--- src/rtl/rs_encode.sv ---
// Systematic RS(255,239) encoder over GF(2^8), shortened-code capable.
// Message bytes pass straight through with one cycle of latency, followed by 16 parity bytes.
module rs_encode #(
  parameter int         NPAR      = 16,
  parameter logic [8:0] PRIM_POLY = 9'h11D,
  parameter int         KMAX      = 239
) (
  input  logic       clk,
  input  logic       clrn,
  input  logic       enable,
  input  logic [7:0] x,
  input  logic [7:0] k,
  output logic       in_ready,
  output logic [7:0] y,
  output logic       y_valid,
  output logic       y_par,
  output logic       done
);

  // Multiply two GF(2^8) elements by shift-and-add. When one operand is a
  // constant, this reduces to a fixed XOR network.
  function automatic logic [7:0] gmul(input logic [7:0] a, input logic [7:0] b);
    logic [7:0] r, s;
    r = '0;
    s = a;
    for (int i = 0; i < 8; i++) begin
      if (b[i]) r = r ^ s;
      s = s[7] ? ({s[6:0], 1'b0} ^ PRIM_POLY[7:0]) : {s[6:0], 1'b0};
    end
    return r;
  endfunction

  // g(x) = prod (x + alpha^i) for i = 0..NPAR-1. The leading coefficient is
  // the implicit 1, so only g0..g(NPAR-1) are returned.
  function automatic logic [NPAR-1:0][7:0] gen_poly();
    logic [NPAR:0][7:0] c;
    logic [7:0]         a;
    c    = '0;
    c[0] = 8'h01;
    a    = 8'h01;
    for (int i = 0; i < NPAR; i++) begin
      for (int j = NPAR; j > 0; j--) c[j] = c[j-1] ^ gmul(c[j], a);
      c[0] = gmul(c[0], a);
      a    = gmul(a, 8'h02);
    end
    return c[NPAR-1:0];
  endfunction

  localparam logic [NPAR-1:0][7:0] G      = gen_poly();
  localparam logic [7:0]           KMAX_B = KMAX[7:0];
  localparam logic [7:0]           NPAR_B = NPAR[7:0];

  typedef enum logic [1:0] {IDLE, MSG, PAR} state_t;

  state_t                 state, state_n;
  logic [NPAR-1:0][7:0]   p, p_abs, p_sh;
  logic [7:0]             cnt, klat, klat_in, fb;
  logic                   accept;

  assign accept  = enable & in_ready;
  assign klat_in = (k == 8'd0 || k > KMAX_B) ? KMAX_B : k;
  assign fb      = x ^ p[NPAR-1];
  assign p_sh    = {p[NPAR-2:0], 8'h00};

  for (genvar i = 0; i < NPAR; i++) begin : g_tap
    if (i == 0) begin : g_low
      assign p_abs[i] = gmul(fb, G[i]);
    end else begin : g_hi
      assign p_abs[i] = p[i-1] ^ gmul(fb, G[i]);
    end
  end

  always_ff @(posedge clk or negedge clrn) begin
    if (!clrn) state <= IDLE;
    else       state <= state_n;
  end

  always_comb begin
    state_n = state;
    case (state)
      IDLE:    if (accept) state_n = (klat_in == 8'd1) ? PAR : MSG;
      MSG:     if (accept && cnt == klat - 8'd1) state_n = PAR;
      PAR:     if (cnt == NPAR_B - 8'd1) state_n = IDLE;
      default: state_n = IDLE;
    endcase
  end

  always_comb begin
    in_ready = (state != PAR);
  end

  // Datapath: cnt counts absorbed bytes in IDLE/MSG and shifted parity bytes in PAR.
  always_ff @(posedge clk or negedge clrn) begin
    if (!clrn) begin
      p       <= '0;
      cnt     <= '0;
      klat    <= '0;
      y       <= '0;
      y_valid <= 1'b0;
      y_par   <= 1'b0;
      done    <= 1'b0;
    end else begin
      y_valid <= 1'b0;
      y_par   <= 1'b0;
      done    <= 1'b0;
      case (state)
        IDLE, MSG: begin
          if (accept) begin
            p       <= p_abs;
            y       <= x;
            y_valid <= 1'b1;
            if (state == IDLE) klat <= klat_in;
            cnt     <= (state_n == PAR) ? 8'd0 : cnt + 8'd1;
          end
        end
        PAR: begin
          y       <= p[NPAR-1];
          y_valid <= 1'b1;
          y_par   <= 1'b1;
          if (state_n == IDLE) begin
            done <= 1'b1;
            cnt  <= '0;
            p    <= '0;
          end else begin
            p    <= p_sh;
            cnt  <= cnt + 8'd1;
          end
        end
        default: ;
      endcase
    end
  end

endmodule

--- config.mk ---
export PLATFORM = asap7
export DESIGN_NAME = rs_encode
export DESIGN_NICKNAME = d
export VERILOG_FILES = /design/src/rtl/rs_encode.sv
export SDC_FILE = /design/constraint.sdc
export NUM_CORES = 1
export LEC_CHECK = 0
export BUFFER_PORTS_ARGS = -buffer_cell BUFx2_ASAP7_75t_R
export CELL_PAD_IN_SITES_DETAIL_PLACEMENT = 0
export CELL_PAD_IN_SITES_GLOBAL_PLACEMENT = 1
export CORE_MARGIN = 1
export CORE_UTILIZATION = 52
export CORNER = WC
export DETAILED_ROUTE_END_ITERATION = 8
export GPL_TIMING_DRIVEN = 0
export PLACE_DENSITY = 0.87
export SYNTH_ARGS = -nofsm -noshare
export SYNTH_HDL_FRONTEND = slang
export SYNTH_SLANG_ARGS = --single-unit
--- constraint.sdc ---
# times in ps, capacitances in fF
create_clock -name clk -period 750 [get_ports clk]
set_input_delay 75 -clock clk [delete_from_list [all_inputs] [get_ports clk]]
set_output_delay 75 -clock clk [all_outputs]
set_load 1 [all_outputs]
* Word level (Yosys, flattened, before mapping)
Cells that the tools add are included.
W data, S select, Z words.
** Cells by class
- Multiplexer cells :: 27
- Add/subtract/negate cells :: 2
- Bitwise logic cells :: 55
- Magnitude comparators :: 1
- Reduce and logical (&&, ||, !) cells :: 9
- Eq/ne operators :: 8
** Operators with widths (number)
- $xor A8 B8 Y8 :: 47
- $mux W128 :: 2
- $pmux W128 S2 :: 1
- $mux W8 :: 5
- $mux W5 :: 7
- $pmux W8 S2 :: 2
- $not A4 Y4 :: 7
- $add A8 B1 Y8 const B :: 1
- $eq A8 B1 Y1 const B :: 1
- $eq A8 B4 Y1 const B :: 1
- $eq A8 B8 Y1 :: 1
- $gt A8 B8 Y1 const B :: 1
- $logic_not A8 Y1 :: 1
- $mux W2 :: 4
- $sub A8 B1 Y8 const B :: 1
- $pmux W2 S3 :: 1
- $eq A2 B2 Y1 const B :: 2
- $logic_not A2 Y1 :: 2
- $mux W1 :: 4
- $ne A2 B2 Y1 const B :: 2
- $reduce_and A3 Y1 :: 1
- $eq A2 B1 Y1 const B :: 1
- $pmux W1 S2 :: 1
- $reduce_and A2 Y1 :: 1
- 5 further kinds :: 5
** Storage, ports and cells
- Bits in registers :: 157
- Logic and storage cells :: 125
- Input bits :: 19
- Output and inout port bits :: 12

* Logic depth before layout (Yosys ltp)
Gate-level depths: netlist (run 1).
- Depth in word-level cells :: 19
- Mapped depth :: 10
- Gate-level depth less buffers :: 8

* Least setup slack after synthesis (run 1)
OpenSTA, ideal clock, no wires.
- Path type :: flip-flop to flip-flop
- From :: register p[124] in the netlist's numbering
- To :: register p[86] in the netlist's numbering
- Setup slack :: 160.9 ps
- Cell stages (with the launch flop) :: 9
- Library setup time :: 33.0 ps
- Data required time :: 717.0 ps
- Period minus slack after synthesis :: 589.1 ps
- Path buffers :: 1
- Data arrival time :: 556.2 ps
- Cell sequence :: DFFASRHQNx1 > XNOR2x1 > XNOR2x2 > XNOR2x2 > XNOR2x1 > XOR2x2 > OR3x1 > AO32x1 > BUFx3
** On the way
- Word-level cells in the longest chain between the ends :: 8
- Elaborated cells on any way between the ends :: 9
- Classes of those cells :: mux (4); bitwise (5)
** RTL lines
- start, declared :: line 56 : logic [NPAR-1:0][7:0] p, p_abs, p_sh;
- start signal, assigned :: line 109 : p <= p_abs;
- start signal, assigned :: line 125 : p <= p_sh;
- $xor A8 B8 Y8 (*) :: line 62 : assign fb = x ^ p[NPAR-1];
- $mux W5 (*) :: line 28 : s = s[7] ? ({s[6:0], 1'b0} ^ PRIM_POLY[7:0]) : {s[6:0], 1'b0};
- $not A4 Y4 (no line)
- $mux W5 :: line 28
- $xor A8 B8 Y8 (*) :: line 27 : if (b[i]) r = r ^ s;
- $xor A8 B8 Y8 (*) :: line 69 : assign p_abs[i] = p[i-1] ^ gmul(fb, G[i]);
- $mux W128 (*) :: line 108 : if (accept) begin
- $pmux W128 S2 (*) :: line 106 : case (state)
Every way passes the cells marked *; elsewhere a longest branch is shown, timed or not. The select of a mux whose other input is x is not followed.
A chain may end at the register's enable or synchronous reset.

* Worst setup path in the final report (run 1)
Same ends and word-level chain as after synthesis.

==> key figures, run 1 <==
Outcome
  – Status: complete, no violations

Logic synthesis
  – Area share of the largest cell type after synthesis: slightly below 40%
  – Post-Syn Instances: 1,026
  – Mapped cell area: 151 sq um
  – Flops & latches, synth: ~160
  – Synth warn: 1
  – Leading cell types by count after synthesis: DFFASRHQNx1 (157), INVx1 (117), XNOR2x2 (98)
  – Count leader, synth: DFFASRHQNx1
  – Ys flop type: DFFASRHQNx1
  – Sequential area share after synthesis: ~40%
  – Largest cells by area after synthesis: DFFASRHQNx1 (39%), XNOR2x2 (10%), XOR2x2 (5.7%)
  – Post-Syn Area per Cell: 0.147 sq um
  – Ys async rst share: 100%
  – Yosys cell types: 35
  – Cell taking the most area after synthesis: DFFASRHQNx1

Clock tree
  – Max clock buf depth: 2
  – Clock Latency Late Sink: 131 ps
  – CTS tree: done
  – CTS Buf Count: 17
  – Clk sinks: 157
  – Clk pin slew, worst setup/hold paths: 26 ps
  – CTS root buf: BUFx4
  – H-tree level count: 4

Power
  – Pwr dens: about 2200 nW/um^2
  – P_int: 0.000244 W
  – Logic pwr share: ~26%
  – Worst vdd ir: roughly 1400 uV
  – Switching part of the total: 35.8%
  – Sequential power share: 28.4%
  – Lkg Pwr: 1990 nW
  – Net Sw Power: 0.000137 W
  – Clock power frac: between 40% and 50%

Floorplanning
  – IO Pins: 31
  – Chip width: ~19 um
  – Row cnt: 62
  – Die footprint: 363 sq um
  – Core Region: 285 sq um
  – Initial cell density of the core: 53.1%
  – Die H: roughly 19 um

Layout
  – Layout Utilization: between 60% and 70%
  – Number of nets in the layout: around 1.3k
  – N_diodes: 0
  – Filler cells: 1,484
  – Fraction of final layout cells sized beyond drive strength 1: around a third
  – Area Overhead vs Synth: 13.2%

GRT
  – Grt ovf: 0
  – First-pass GRT wire length: about 6000 um
  – Largest net degree at the start of global routing: 61
  – Vias in the first global route: 9,540
  – Total Routing Usage GR: 13.5%

Critical path
  – CP Capture Type: register
  – CP arrival: a little over 800 ps
  – Startpoint types: register
  – Worst-path cell chain: XNOR2x1 > XNOR2x2 > XNOR2x2 > XNOR2x1 > XOR2x2 > OR3x1 > AO32x1 > BUFx3
  – Delay-heaviest family, CP: XOR/XNOR gates
  – Worst path slowest cell: DFFASRHQNx1
  – CP peak stage delay: 120 ps
  – Max Fanout on Critical Path: 10
  – Setup Crit Path Kind: register to register
  – Buf/Inv on CP: 1
  – Required @ worst endpoint: about 850 ps

STA
  – Minimum clock period: between 700 and 800 ps
  – Fin worst setup slack: approximately 45 ps
  – Slew Limit Headroom: slightly below 40%
  – Hold violation count in the final report: 0
  – Clock skew: 8.85 ps
  – Final Cycle Share: a little over nine tenths
  – Final TNS setup: 0 ps
  – Unrepaired setup endpoints after global routing: no
  – FMAX: between 1000 and 1500 MHz
  – Final setup vio count: 0
  – Max-slew violations: 0
  – Hold WS: just under 8 ps
  – Least-Margin Pin Slew: 196 ps

Routing
  – Max layer used: M6
  – Via count: between 10k and 15k
  – First DRT Iteration DRCs: roughly 250
  – Antenna-violating nets left: 0
  – Total Routed Length: roughly 4000 um
  – Vias per cell: about 8.1
  – Wire length per cell: 2.89 um
  – M3 routed WL: ~2000 um
  – M4 wire len: around 600 um
  – M2 WL: between 1000 and 1500 um
  – Drt drc: 0
  – TritonRoute pass-1 iters: 4

Flow run
  – Number of max-cap violations: 0

Placed design
  – Pre-CTS setup slack: around 67 ps
  – RD Place Congestion: 0.647
  – HPWL after DPL: around 2900 um
  – PortBufs: 30

Hold path
  – Hold WC Path Type: primary input to register
-- cell usage in the layout (no fill, tap or decap), types with 36 or more instances in the layout --
cell,n
TIEHIx1,157
XOR2x2,54
INVx1,117
OR3x1,62
XNOR2x2,98
OAI21x1,37
AND3x1,47
NAND2x1,38
DFFASRHQNx1,157
OAI22x1,36
BUFx2,134
-- final timing paths --
check / start / endpoint / slack (ps) / cells past startpoint
worst max-delay path: p[124] / p[86] / 45 / 8
max in group asynchronous: clrn / p[92] / 607 / 5
worst max register to register: p[124] / p[86] / 45 / 8
min in group asynchronous: clrn / klat[4] / 14 / 4
worst min register to register: p[56] / p[64] / 85 / 1
worst min-delay path: k[7] / klat[7] / 8 / 3
-- layout make-up --
type | instances | area [sq um] | share of cell area [%]
tie cells | 157 | 6.87 | 4.02
plain buffers | 101 | 7.57 | 4.42
clock buffers | 19 | 3.78 | 2.21
well taps | 124 | 3.62 | 2.11
inverters | 118 | 5.18 | 3.03
repair buffers | 45 | 4.21 | 2.46
flip-flops and latches | 157 | 59.5 | 34.8
clock inverters | 13 | 1.50 | 0.878
multi-input cells | 649 | 78.8 | 46.1
-- flip-flops by register name, indices dropped and copies added, names as in the netlist --
name and flops:
state 2, done 1, y 8, cnt 8
p 128, y_par 1, y_valid 1, klat 8
-- worst min-delay path: stages --
cell    delay, ps
BUFx2          23
BUFx2          30
OA21x2         35
-- per-layer routing --
layer  vias to the layer above  GRT usage (%)
M2                        6258           31.3
M3                        1004           27.7
M6                           0              0
M4                          85           4.02
M1                        3794              -
M5                           4           3.01
M7                           -              0
-- stage by stage --
stage               power, W  cells  cell area (sq um)
floorplan           0.000189   1182                158
global placement    0.000206   1336                164
detailed placement  0.000207   1338                165
CTS                 0.000382   1382                171
global route        0.000392   1383                171
finish              0.000383   1383                171
-- logic make-up after synthesis --
group | share of synthesized area [%]
AND/OR/NAND/NOR | 13.1
buffers and inverters | 8.43
AO/OA/AOI/OAI | 22.1
flip-flops | 39.4
other | 0.0289
XOR/XNOR | 16.9
-- timing repair --
item	in CTS	in global routing
hold buffers	12	1
hold endpoints to repair	59	1
setup buffers	0	0
-- power by group through the flow --
stage	combinational [W]	sequential, W	clock [W]
after CTS	0.0000968	0.000109	0.000176
after global placement	0.0000941	0.000111	0
after detailed placement	0.0000955	0.000111	0
final	0.0000989	0.000109	0.000175
after global routing	0.000101	0.000108	0.000182
after floorplan	0.0000775	0.000111	0
(Power assumes the default switching activity.)
==> inputs of run 2 (changes only) <==
--- a/config.mk
+++ b/config.mk
@@ -14,6 +14,7 @@
 export DETAILED_ROUTE_END_ITERATION = 8
 export GPL_TIMING_DRIVEN = 0
 export PLACE_DENSITY = 0.87
+export SETUP_SLACK_MARGIN = 2.0
 export SYNTH_ARGS = -nofsm -noshare
 export SYNTH_HDL_FRONTEND = slang
 export SYNTH_SLANG_ARGS = --single-unit
==> constraint.sdc (replaced) <==
# times in ps, capacitances in fF
create_clock -name clk -period 750 [get_ports clk]
set_input_delay 37.5 -clock clk [delete_from_list [all_inputs] [get_ports clk]]
set_output_delay 37.5 -clock clk [all_outputs]
set_load 1 [all_outputs]
==> key figures, run 2 (same netlist as run 1, synthesis figures left out) <==
Outcome
  – Status: complete, no violations

STA
  – Slew Limit Headroom: 38.9% (+0.25 points)
  – Final Cycle Share: 93.7% (-0.26 points)
  – Final TNS setup: 0 ps (unchanged)
  – Least-Margin Pin Slew: 195 ps (-0.803 ps)
  – Max-slew violations: 0 (unchanged)
  – Final setup vio count: 0 (unchanged)
  – FMAX: 1420 MHz (+0.27%)
  – Hold WS: 6.31 ps (-1.61 ps)
  – Unrepaired setup endpoints after global routing: no
  – Minimum clock period: 703 ps (-1.92 ps)
  – Clock skew: 8.59 ps (-0.257 ps)
  – Hold violation count in the final report: 0 (unchanged)

Layout
  – Most common cell after layout, fill and taps aside: BUFx2
  – Number of nets in the layout: 1,298 (+2.6%)
  – Area Overhead vs Synth: 14.8%
  – Layout Utilization: 60.9% (+0.84 points)
  – Filler cells: 1,472 (-0.81%)
  – Most frequent cells in the layout: BUFx2 (167), DFFASRHQNx1 (157), TIEHIx1 (157), INVx1 (117), XNOR2x2 (98)
  – Top reg by flops: p
  – N_diodes: 0 (unchanged)
  – Max reg flops: 128 (unchanged)
  – Fraction of final layout cells sized beyond drive strength 1: 34.5% (+1.7 points)

Critical path
  – CP arrival: 802 ps (-3 ps)
  – Setup Crit Path Kind: register to register
  – Required @ worst endpoint: 849 ps (about the same)
  – R2R depth: 8 (unchanged)
  – CP Capture Type: register
  – Max Fanout on Critical Path: 10 (unchanged)
  – Startpoint types: register

Clock tree
  – Clock Latency Late Sink: 131 ps (about the same)
  – Clk sinks: 157 (unchanged)
  – CTS Buf Count: 17 (unchanged)
  – CTS tree: done
  – H-tree level count: 4 (unchanged)
  – CTS root buf: BUFx4
  – Hold_buf cts: 45 (+33)
  – Post-CTS Setup Inserts: 0 (unchanged)
  – Clk pin slew, worst setup/hold paths: 26 ps (about the same)
  – Max clock buf depth: 2 (unchanged)

Floorplanning
  – Chip width: 19.0 um (unchanged)
  – Initial cell density of the core: 53.1% (unchanged)
  – Die H: 19.0 um (unchanged)
  – Row cnt: 62 (unchanged)
  – Core Region: 285 sq um (unchanged)
  – IO Pins: 31 (unchanged)
  – Die footprint: 363 sq um (unchanged)

Power
  – Lkg Pwr: 2030 nW (+1.9%)
  – Pwr dens: 2220 nW/um^2 (-0.81%)
  – Worst vdd ir: 1430 uV (-0.29%)
  – Final Power: 0.000385 W (+0.58%)

Routing
  – TritonRoute pass-1 iters: 4 (unchanged)
  – Via count: 11.3k (+0.99%)
  – Total Routed Length: 4030 um (+0.83%)
  – Vias per cell: 7.95 (-1.4%)
  – Drt drc: 0 (unchanged)
  – Antenna-violating nets left: 0 (unchanged)
  – First DRT Iteration DRCs: 319 (+26%)
  – Wire length per cell: 2.84 um (-1.5%)

Flow run
  – Number of max-cap violations: 0 (unchanged)

Placed design
  – PortBufs: 30 (unchanged)
  – HPWL after DPL: 2870 um (unchanged)
  – RD Place Congestion: 0.647 (unchanged)

GRT
  – Grt ovf: 0 (unchanged)
  – Total Routing Usage GR: 13.6% (+0.12 points)
  – First-pass GRT wire length: 5900 um (+1.1%)
  – Vias in the first global route: 9,711 (+1.8%)
  – Largest net degree at the start of global routing: 61 (unchanged)

Hold path
  – Hold WC Path Type: primary input to asynchronous set/reset pin
-- run 2: report_power, final --
group	internal [W]	switching, W
Sequential	0.000108	0
Clock	0.0000907	0.0000849
Combinational	0.0000460	0.0000530
Total	0.000245	0.000138
-- run 2: final timing paths --
kind | to | slack, ps | from
max | p[86] | 47 | p[124]
min | klat[5] | 6 | clrn
max reg2reg | p[86] | 47 | p[124]
min reg2reg | p[64] | 84 | p[56]
max in group asynchronous | p[92] | 594 | clrn
min in group clk | klat[3] | 21 | k[3]
-- run 2: cell type report --
cell class	count	area, sq um	share of cell area [%]
Inverter	118	5.18	2.98
Sequential cell	157	59.5	34.3
Multi-Input combinational cell	649	78.8	45.4
Timing Repair Buffer	78	6.62	3.82
Tie cell	157	6.87	3.96
Clock inverter	13	1.50	0.866
Clock buffer	19	3.78	2.18
Buffer	101	7.57	4.36
Tap cell	124	3.62	2.08
-- run 2: layer usage --
layer | track usage, % | wire, um
M7 | 0 | 0
M3 | 28.1 | 2000
M6 | 0 | 3
M5 | 3.01 | 89
M4 | 4.03 | 574
M2 | 31.5 | 1360
-- run 2: metrics by stage --
step | instances | setup WS, ps | area (sq um)
floorplan | 1182 | 161 | 158
global placement | 1336 | 69.0 | 164
detailed placement | 1338 | 66.9 | 165
CTS | 1415 | 61.6 | 173
global route | 1416 | 42.2 | 173
finish | 1416 | 46.9 | 173
-- run 2: critical path, cell delays in order, from the launching register on --
cell,delay [ps]
DFFASRHQNx1,120
XNOR2x1,107
XNOR2x2,109
XNOR2x2,104
XNOR2x1,67
XOR2x2,70
OR3x1,26
AO32x1,34
BUFx3,26
==> inputs of run 3 (changes only) <==
==> config.mk (replaced) <==
export PLATFORM = asap7
export DESIGN_NAME = rs_encode
export DESIGN_NICKNAME = d
export VERILOG_FILES = /design/src/rtl/rs_encode.sv
export SDC_FILE = /design/constraint.sdc
export NUM_CORES = 1
export LEC_CHECK = 0
export ABC_AREA = 1
export CELL_PAD_IN_SITES_DETAIL_PLACEMENT = 0
export CELL_PAD_IN_SITES_GLOBAL_PLACEMENT = 1
export CORE_MARGIN = 1
export CORE_UTILIZATION = 53
export CORNER = WC
export DETAILED_ROUTE_END_ITERATION = 8
export DONT_BUFFER_PORTS = 1
export GPL_TIMING_DRIVEN = 0
export PLACE_DENSITY = 0.88
export SETUP_SLACK_MARGIN = 2.0
export SYNTH_ARGS = -nofsm -noshare
export SYNTH_HDL_FRONTEND = slang
export SYNTH_SLANG_ARGS = --single-unit
==> key figures, run 3 <==
Flow run
  – Number of max-cap violations: 0 (unchanged)

STA
  – Minimum clock period: 671 ps (-31.9 ps)
  – Max-slew violations: 0 (unchanged)
  – Hold violation count in the final report: 0 (unchanged)
  – Clock skew: 9.13 ps (+0.540 ps)
  – FMAX: 1490 MHz (+4.8%)
  – Final TNS setup: 0 ps (unchanged)
  – Final Cycle Share: 89.5% (-4.3 points)
  – Slew Limit Headroom: 43.6% (+4.7 points)
  – Least-Margin Pin Slew: 180 ps (-14.9 ps)
  – Final setup vio count: 0 (unchanged)
  – Unrepaired setup endpoints after global routing: no

Critical path
  – Reg2Reg Capture Point: p[115]
  – Register-to-register setup slack: 79 ps (+32 ps)
  – Max Fanout on Critical Path: 10 (unchanged)
  – R2R depth: 10 (+2)
  – Delay-heaviest family, CP: buffers and inverters
  – Startpoint types: register
  – Worst path depth: 10 (+2)
  – CP peak stage delay: 100 ps (-20 ps)
  – Setup Crit Path Kind: register to register
  – Worst-path cell chain: INVx1 > NAND2x1 > INVx1 > NOR2x1 > INVx1 > AND2x2 > INVx1 > BUFx2 > BUFx2 > OAI21x1
  – RR Startpoint: state[1]
  – Worst path slowest cell: DFFASRHQNx1
  – CP arrival: 762 ps (-40 ps)
  – CP Capture Type: register
  – Critical Path Most Common Cell: INVx1
  – Required @ worst endpoint: 841 ps (-8 ps)
  – Buf/Inv on CP: 6 (+5)

Routing
  – Vias per cell: 7.75 (-2.4%)
  – M2 WL: 1510 um (+11%)
  – M4 wire len: 537 um (-6.4%)
  – Via count: 11.6k (+3.5%)
  – TritonRoute pass-1 iters: 4 (unchanged)
  – M3 routed WL: 2090 um (+4.7%)
  – First DRT Iteration DRCs: 276 (-13%)
  – Antenna-violating nets left: 0 (unchanged)
  – Wire length per cell: 2.81 um (-1.1%)
  – Drt drc: 0 (unchanged)
  – Total Routed Length: 4230 um (+4.9%)

Clock tree
  – CTS root buf: BUFx4
  – Clk sinks: 157 (unchanged)
  – Clock Latency Late Sink: 130 ps (about the same)
  – Clk pin slew, worst setup/hold paths: 27 ps (about the same)
  – CTS Buf Count: 17 (unchanged)
  – H-tree level count: 4 (unchanged)
  – Hold_buf cts: 50 (+11%)
  – Post-CTS Setup Inserts: 0 (unchanged)
  – Max clock buf depth: 2 (unchanged)
  – CTS tree: done

Layout
  – Max reg flops: 128 (unchanged)
  – Filler cells: 1,576 (+7.1%)
  – Fraction of final layout cells sized beyond drive strength 1: 28.1% (-6.4 points)
  – Most frequent cells in the layout: DFFASRHQNx1 (157), TIEHIx1 (157), XOR2x2 (143), NAND2x1 (127), INVx1 (126)
  – Area Overhead vs Synth: 12.1%
  – N_diodes: 0 (unchanged)
  – Number of nets in the layout: 1,383 (+6.5%)
  – Top reg by flops: p
  – Area of the multi-input gates: 92.5 sq um (+17%)
  – Sequential Area: 59.5 sq um (unchanged)

Hold path
  – Hold WC Path Type: primary input to asynchronous set/reset pin

Floorplanning
  – Die footprint: 380 sq um (+4.6%)
  – Chip width: 19.5 um (+2.3%)
  – Core Region: 301 sq um (+5.8%)
  – Initial cell density of the core: 53.7% (+0.68 points)
  – Row cnt: 64 (+3.2%)
  – Die H: 19.5 um (+2.3%)
  – IO Pins: 31 (unchanged)

Logic synthesis
  – Synth warn: 1 (unchanged)
  – Cell taking the most area after synthesis: DFFASRHQNx1
  – Post-Syn Instances: 1,137 (+11%)
  – Area share of the largest cell type after synthesis: 36.7% (-2.6 points)
  – Largest cells by area after synthesis: DFFASRHQNx1 (37%), XOR2x2 (14%), NAND2x1 (6.9%)
  – Yosys cell types: 32 (-8.6%)
  – Count leader, synth: DFFASRHQNx1
  – Leading cell types by count after synthesis: DFFASRHQNx1 (157), XOR2x2 (143), NAND2x1 (127)
  – Ys async rst share: 100% (unchanged)
  – Mapped cell area: 162 sq um (+7.2%)
  – Ys flop type: DFFASRHQNx1
  – Sequential area share after synthesis: 36.7% (-2.6 points)
  – Flops & latches, synth: 157 (unchanged)
  – Post-Syn Area per Cell: 0.142 sq um (-3.3%)

Placed design
  – PortBufs: 0 (-100%)
  – HPWL after DPL: 3040 um (+6.1%)
  – RD Place Congestion: 0.636 (-1.6%)

GRT
  – Grt ovf: 0 (unchanged)
  – Vias in the first global route: 10.0k (+3.1%)
  – Largest net degree at the start of global routing: 106 (+74%)
  – Total Routing Usage GR: 13.4% (-0.18 points)
  – First-pass GRT wire length: 6080 um (+3.0%)

Outcome
  – Status: complete, no violations
==> run 3: cell types whose count changed after synthesis, sizes merged, moves of 16 or more <==
| cell | change |
|---|---|
| AND4 | -22 |
| AO21 | +36 |
| AO22 | +25 |
| AO32 | -32 |
| AOI21 | +51 |
| AOI211 | -16 |
| BUF | -44 |
| NAND2 | +89 |
| NOR2 | +46 |
| OA211 | -22 |
| OR3 | -49 |
| XNOR2 | -72 |
| XOR2 | +89 |
==> run 3: layout make-up <==
cell class	instances	share of cell area, %
Buffer	57	2.42
Clock buffer	20	2.12
Clock inverter	9	0.426
Inverter	127	3.07
Multi-Input combinational cell	795	50.9
Sequential cell	157	32.8
Tap cell	128	2.06
Tie cell	157	3.78
Timing Repair Buffer	52	2.40
==> run 3: metrics by stage <==
step | hold slack (ps) | utilization [%] | area (sq um) | setup slack (ps) | cells
finish | 5.84 | 60.2 | 182 | 78.8 | 1502
global placement | 14.5 | 57.3 | 173 | 105 | 1421
CTS | 5.02 | 60.1 | 181 | 90.9 | 1500
floorplan | 9.25 | - | 169 | 206 | 1293
detailed placement | 14.0 | 57.3 | 173 | 95.6 | 1421
global route | 2.44 | 60.2 | 182 | 65.4 | 1502
==> run 3: cell families after synthesis <==
| group | Yosys count | share of synthesized area (%) |
|---|---|---|
| compound gates | 313 | 21.9 |
| xor+xnor | 176 | 17.4 |
| buf+inv | 184 | 6.15 |
| flops | 157 | 36.7 |
| other cells | 1 | 0.0270 |
| simple gates | 306 | 17.7 |
==> run 3: tightest hold or removal path, cell delays in order <==
cell   delay, ps
BUFx2         19
BUFx2         22
BUFx2         22
BUFx2         23
BUFx8         48
==> run 3: worst max path at each step <==
| stage | from | slack [ps] | endpoint |
|---|---|---|---|
| floorplan | p[127] | 206 | p[102] |
| global placement | state[1] | 105 | p[114] |
| detailed placement | state[1] | 96 | p[115] |
| CTS | state[1] | 91 | p[115] |
| global route | state[1] | 65 | p[115] |
| finish | state[1] | 79 | p[115] |
==> run 3: routing by layer <==
metal,vias to the layer above,share of wire (%),GRT usage (%)
M7,-,0,0
M6,0,0.14,0
M5,4,1.9,2.50
M4,74,13,4.30
M3,866,49,27.4
M2,6681,36,31.5
M1,4022,-,-
Power of run 3 is not shown: default switching activity piles up to over one toggle a cycle in this logic, so the estimate is an artifact.
